$ cat src/rtl/alu_issue_stage.sv
// ID->EX issue register: decodes RV32I OP/OP-IMM/LUI/AUIPC into ALU func code + operands.
// Latency 1 cycle; in_ready = !out_valid | out_ready, outputs hold bit-stable while stalled.
// Optional illegal-encoding flag output enabled by defining ILLEGAL_DETECT_EN.
module alu_issue_stage #(
    parameter int DATA_W = 32,
    parameter int FUNC_W = 4
) (
    input  logic              clk,
    input  logic              rst,
    input  logic              in_valid,
    output logic              in_ready,
    input  logic [31:0]       instr,
    input  logic [DATA_W-1:0] pc,
    input  logic [DATA_W-1:0] rs1_data,
    input  logic [DATA_W-1:0] rs2_data,
    input  logic              flush,
    output logic              out_valid,
    input  logic              out_ready,
    output logic [FUNC_W-1:0] alu_func,
    output logic [DATA_W-1:0] alu_op1,
    output logic [DATA_W-1:0] alu_op2,
    output logic [4:0]        rd_addr,
`ifdef ILLEGAL_DETECT_EN
    output logic              illegal,
`endif
    output logic              rd_we
);

    localparam logic [FUNC_W-1:0] F_ZERO = FUNC_W'(0);
    localparam logic [FUNC_W-1:0] F_ADD  = FUNC_W'(1);
    localparam logic [FUNC_W-1:0] F_SUB  = FUNC_W'(2);
    localparam logic [FUNC_W-1:0] F_SLL  = FUNC_W'(3);
    localparam logic [FUNC_W-1:0] F_SLT  = FUNC_W'(4);
    localparam logic [FUNC_W-1:0] F_XOR  = FUNC_W'(5);
    localparam logic [FUNC_W-1:0] F_OR   = FUNC_W'(6);
    localparam logic [FUNC_W-1:0] F_AND  = FUNC_W'(7);
    localparam logic [FUNC_W-1:0] F_SRL  = FUNC_W'(8);
    localparam logic [FUNC_W-1:0] F_SRA  = FUNC_W'(9);
    localparam logic [FUNC_W-1:0] F_SLTU = FUNC_W'(10);

    localparam logic [6:0] OPC_OP    = 7'b0110011;
    localparam logic [6:0] OPC_IMM   = 7'b0010011;
    localparam logic [6:0] OPC_LUI   = 7'b0110111;
    localparam logic [6:0] OPC_AUIPC = 7'b0010111;

    localparam logic [6:0] F7_BASE = 7'h00;
    localparam logic [6:0] F7_ALT  = 7'h20;

    logic [6:0]        opcode;
    logic [2:0]        funct3;
    logic [6:0]        funct7;
    logic [DATA_W-1:0] imm_i;
    logic [DATA_W-1:0] imm_u;
    logic [DATA_W-1:0] shamt;
    logic [FUNC_W-1:0] d_func;
    logic [DATA_W-1:0] d_op1;
    logic [DATA_W-1:0] d_op2;
    logic              d_bad;
    logic              load;

    assign opcode = instr[6:0];
    assign funct3 = instr[14:12];
    assign funct7 = instr[31:25];
    assign imm_i  = {{(DATA_W-12){instr[31]}}, instr[31:20]};
    assign imm_u  = DATA_W'({instr[31:12], 12'b0});
    assign shamt  = DATA_W'(instr[24:20]);

    assign in_ready = !out_valid || out_ready;
    assign load     = in_valid && in_ready && !flush;

    // funct3 -> func for the encodings that carry no funct7 alternative
    function automatic logic [FUNC_W-1:0] base_func(input logic [2:0] f3);
        case (f3)
            3'b001:  base_func = F_SLL;
            3'b010:  base_func = F_SLT;
            3'b011:  base_func = F_SLTU;
            3'b100:  base_func = F_XOR;
            3'b110:  base_func = F_OR;
            3'b111:  base_func = F_AND;
            default: base_func = F_ADD;
        endcase
    endfunction

    // Decode the incoming instruction into func/operands; bad encodings collapse to ZERO
    always_comb begin
        d_func = F_ZERO;
        d_op1  = '0;
        d_op2  = '0;
        d_bad  = 1'b0;
        case (opcode)
            OPC_OP: begin
                d_op1 = rs1_data;
                d_op2 = rs2_data;
                case (funct3)
                    3'b000: begin
                        if (funct7 == F7_BASE)     d_func = F_ADD;
                        else if (funct7 == F7_ALT) d_func = F_SUB;
                        else                       d_bad  = 1'b1;
                    end
                    3'b101: begin
                        if (funct7 == F7_BASE)     d_func = F_SRL;
                        else if (funct7 == F7_ALT) d_func = F_SRA;
                        else                       d_bad  = 1'b1;
                    end
                    default: begin
                        d_func = base_func(funct3);
                        d_bad  = (funct7 != F7_BASE);
                    end
                endcase
            end
            OPC_IMM: begin
                d_op1 = rs1_data;
                d_op2 = imm_i;
                case (funct3)
                    3'b000: d_func = F_ADD;
                    3'b001: begin
                        d_op2  = shamt;
                        d_func = F_SLL;
                        d_bad  = (funct7 != F7_BASE);
                    end
                    3'b101: begin
                        d_op2 = shamt;
                        if (funct7 == F7_BASE)     d_func = F_SRL;
                        else if (funct7 == F7_ALT) d_func = F_SRA;
                        else                       d_bad  = 1'b1;
                    end
                    default: d_func = base_func(funct3);
                endcase
            end
            OPC_LUI: begin
                d_func = F_ADD;
                d_op2  = imm_u;
            end
            OPC_AUIPC: begin
                d_func = F_ADD;
                d_op1  = pc;
                d_op2  = imm_u;
            end
            default: d_bad = 1'b1;
        endcase
        if (d_bad) begin
            d_func = F_ZERO;
            d_op1  = '0;
            d_op2  = '0;
        end
    end

    // Packet valid: flush beats load, load beats consume
    always_ff @(posedge clk or posedge rst) begin
        if (rst)            out_valid <= 1'b0;
        else if (flush)     out_valid <= 1'b0;
        else if (load)      out_valid <= 1'b1;
        else if (out_ready) out_valid <= 1'b0;
    end

    // Packet payload: captured only on load, so it stays frozen while stalled
    always_ff @(posedge clk or posedge rst) begin
        if (rst) begin
            alu_func <= F_ZERO;
            alu_op1  <= '0;
            alu_op2  <= '0;
            rd_addr  <= 5'd0;
            rd_we    <= 1'b0;
`ifdef ILLEGAL_DETECT_EN
            illegal  <= 1'b0;
`endif
        end else if (load) begin
            alu_func <= d_func;
            alu_op1  <= d_op1;
            alu_op2  <= d_op2;
            rd_addr  <= instr[11:7];
            rd_we    <= !d_bad && (instr[11:7] != 5'd0);
`ifdef ILLEGAL_DETECT_EN
            illegal  <= d_bad;
`endif
        end
    end

endmodule

$ cat config.mk
export PLATFORM = asap7
export DESIGN_NAME = alu_issue_stage
export DESIGN_NICKNAME = d
export VERILOG_FILES = /design/src/rtl/alu_issue_stage.sv
export SDC_FILE = /design/constraint.sdc
export NUM_CORES = 1
export LEC_CHECK = 0
export BUFFER_PORTS_ARGS = -buffer_cell BUFx2_ASAP7_75t_R
export CAP_MARGIN = 30
export CORE_MARGIN = 1
export CORE_UTILIZATION = 53
export CORNER = BC
export CTS_BUF_LIST = BUFx16f_ASAP7_75t_R
export CTS_CLUSTER_SIZE = 30
export DETAILED_ROUTE_END_ITERATION = 16
export GPL_TIMING_DRIVEN = 0
export PLACE_DENSITY = 0.88
export SKIP_LAST_GASP = 1
export SLEW_MARGIN = 5
export SYNTH_ARGS = -nofsm -noshare
export SYNTH_HDL_FRONTEND = slang
export SYNTH_SLANG_ARGS = --single-unit
$ cat constraint.sdc
# times in ps, capacitances in fF
create_clock -name clk -period 390 [get_ports clk]
set_input_delay 39 -clock clk [delete_from_list [all_inputs] [get_ports clk]]
set_output_delay 39 -clock clk [all_outputs]
set_load 5 [all_outputs]
==> impl_metrics.json <==
{
  "status": "complete, no violations",
  "min_path_type": "input pin to flop",
  "grt_usage": 0.1295,
  "final_min_period_over_clock_period": 0.5062,
  "ant_nets": 0,
  "comb_power_share": 0.153,
  "num_vias": 5697,
  "slew_headroom": 0.6207,
  "cts_resized": 0,
  "hold_buffers": 0,
  "power.leakage_nw": 42.90,
  "critical_path_required_ps": 412,
  "clockBufferDepth": 2,
  "p_per_area_mw_per_mm2": 7357,
  "cp-end-kind": "flop",
  "power.switching_mw": 0.1850,
  "firstDrtPassIters": 4,
  "maxSlewViolCount": 0,
  "multi_input_area_sq_um": 23.77,
  "period_needed_ps": 197.4,
  "area_delta_synth_final_pct": 40.53,
  "die_w_um": 12.58,
  "tightest_slew_ps": 121.4,
  "seqPwrFrac": 0.277,
  "wire_per_inst_um": 2.218,
  "crit_family": "compound AO/OA/AOI/OAI gates",
  "seqCellArea_sq_um": 28.43,
  "postSynthCellCount": 405,
  "power.share.clock": 0.569,
  "maxCapViolCount": 0,
  "ios": 209,
  "fmax_mhz": 5066,
  "num_antenna_cells": 0,
  "fin_skew_ps": 4.283,
  "synth_ff_type": "DFFASRHQNx1",
  "setup_viol": 0,
  "path_clk_slew_ps": 9,
  "grt.m4_usage": 0.05054,
  "cts_buffers": 9,
  "cts_sinks": 75,
  "portBuffers": 204,
  "insertion_delay_ps": 39,
  "path_class": "flop to flop",
  "drc_errors": 0,
  "cts_setup_buffers": 0,
  "m2_usage": 0.2747,
  "synthArstFlopShare": 1.000,
  "yosysUniqueCellTypes": 33,
  "startpoint_type": "flop",
  "root_buffer": "BUFx16f",
  "m3_usage": 0.2429,
  "synth.avg_cell_area_sq_um": 0.1466,
  "grt_pass1_wl_um": 2671,
  "h-tree-depth": 3,
  "switching_share": 0.3014,
  "core-area_sq_um": 108.0,
  "grt_pass1_vias": 5454,
  "grt_max_degree": 43,
  "crit_top_cell": "AO32x1",
  "fin_tns_setup_ps": 0,
  "cts_tree": "built",
  "die-area_sq_um": 158.3,
  "hpwl_um": 1350,
  "synth_area_sq_um": 59.36,
  "drive_gt1_frac": 0.4329,
  "yosysWarnings": 1,
  "final_common_cell": "BUFx2",
  "grt_overflow_total": 0,
  "rows": 38,
  "crit_buf_inv": 1,
  "worst_ir_drop_vdd_mv": 4.064,
  "crit_chain": "OA211x2 > AND3x1 > BUFx2 > AO32x1 > AO32x1",
  "synth_seq_cells": 75,
  "grt.busiest_layer": "M2",
  "start_util": 0.5494,
  "slowest_stage": "DFFASRHQNx1",
  "drt_wl_total_um": 1721,
  "viasPerCell": 7.341,
  "rsz0062_at_grt": "false",
  "drtIter0Drc": 185,
  "critical_path.max_stage_delay_ps": 47,
  "nets": 828,
  "hold_viol": 0,
  "crit_fanout": 10,
  "p_int_mw": 0.4286,
  "worstPathArrival_ps": 219,
  "fp.dieH_um": 12.58,
  "routabilityCongestion": 0.5790,
  "ys_seq_area_frac": 0.4790,
  "fill_cells": 514,
  "final_cell_mix": "237 x BUFx2, 88 x INVx1, 79 x AO32x1, 75 x DFFASRHQNx1, 75 x TIEHIx1",
  "p_total_mw": 0.6137
}
## metrics by stage
stage / instances / hold WS, ps / setup WS (ps) / instance area (sq um) / util
finish: 776 / 17.05 / 192.6 / 83.41 / 0.7721
global placement: 759 / 45.98 / 171.3 / 79.68 / 0.7375
global route: 776 / 16.54 / 190.7 / 83.41 / 0.7721
detailed placement: 760 / 46.30 / 172.2 / 80.02 / 0.7406
floorplan: 479 / 43.88 / 196.6 / 62.59 / -
CTS: 776 / 18.28 / 197.5 / 83.41 / 0.7721
## final timing paths
kind                                  start           to  slack [ps]  cells after the start
max in group asynchronous               rst  alu_op2[26]         297                      3
min in group asynchronous               rst  alu_op1[10]          20                      2
worst max register to register    out_valid   alu_op1[0]         193                      5
worst max-delay path              out_valid   alu_op1[0]         193                      5
worst min-delay path               in_valid    out_valid          17                      2
worst min register to register  alu_op1[16]  alu_op1[16]          47                      2
## flip-flops by register name, indices dropped and copies added (netlist names)
name / cells
alu_func: 4
alu_op1: 32
rd_addr: 5
out_valid: 1
alu_op2: 32
rd_we: 1
## routing by layer
layer | vias to the layer above | routed length (um)
M7 | - | 0
M6 | 0 | 0
M5 | 0 | 150
M4 | 153 | 254
M3 | 599 | 802
M2 | 2935 | 514
M1 | 2010 | -
## final cells by class
class,count,share of cell area
Sequential cell,75,0.3408
Multi-Input combinational cell,200,0.2849
Timing Repair Buffer,205,0.1821
Inverter,89,0.04684
Tie cell,75,0.03933
Buffer,40,0.03863
Clock buffer,9,0.03461
Tap cell,76,0.02657
Clock inverter,7,0.006118
## cell usage after synthesis, types with 2 or more instances
master | instances | area, sq um
OR2x2 | 7 | 0.6124
BUFx2 | 33 | 2.406
BUFx3 | 3 | 0.2624
BUFx6f | 3 | 0.4374
OA211x2 | 3 | 0.3499
DFFASRHQNx1 | 75 | 28.43
OR3x1 | 5 | 0.4374
NAND2x1 | 3 | 0.2624
OR4x1 | 2 | 0.2041
AO22x1 | 25 | 3.281
AO32x1 | 79 | 9.215
AO221x1 | 20 | 2.916
AND5x1 | 3 | 0.3499
AO21x1 | 10 | 0.8748
OA21x2 | 8 | 0.8165
NOR3x1 | 3 | 0.4811
AO22x2 | 3 | 0.4374
NOR2x1 | 2 | 0.1750
INVx1 | 89 | 3.893
AND2x2 | 11 | 0.9623
AND3x1 | 6 | 0.5249
## power groups by stage
stage	sequential (mW)	combinational [mW]	clock, mW
6_report	0.170	0.0939	0.349
5_1_grt	0.170	0.0979	0.361
4_1_cts	0.170	0.0928	0.350
3_5_place_dp	0.173	0.0924	0
3_3_place_gp	0.173	0.0898	0
2_1_floorplan	0.173	0.0505	0
## cells by family after synthesis
group	count (synthesis)	synth area share
buffers and inverters	129	0.1199
AND/OR/NAND/NOR	48	0.08622
flip-flops	75	0.4790
adder cells (fa/ha/maj)	1	0.002211
AO/OA/AOI/OAI	150	0.3093
XOR/XNOR	1	0.002702
other	1	0.0007369
Note: power is estimated with default switching activity, not from simulation.
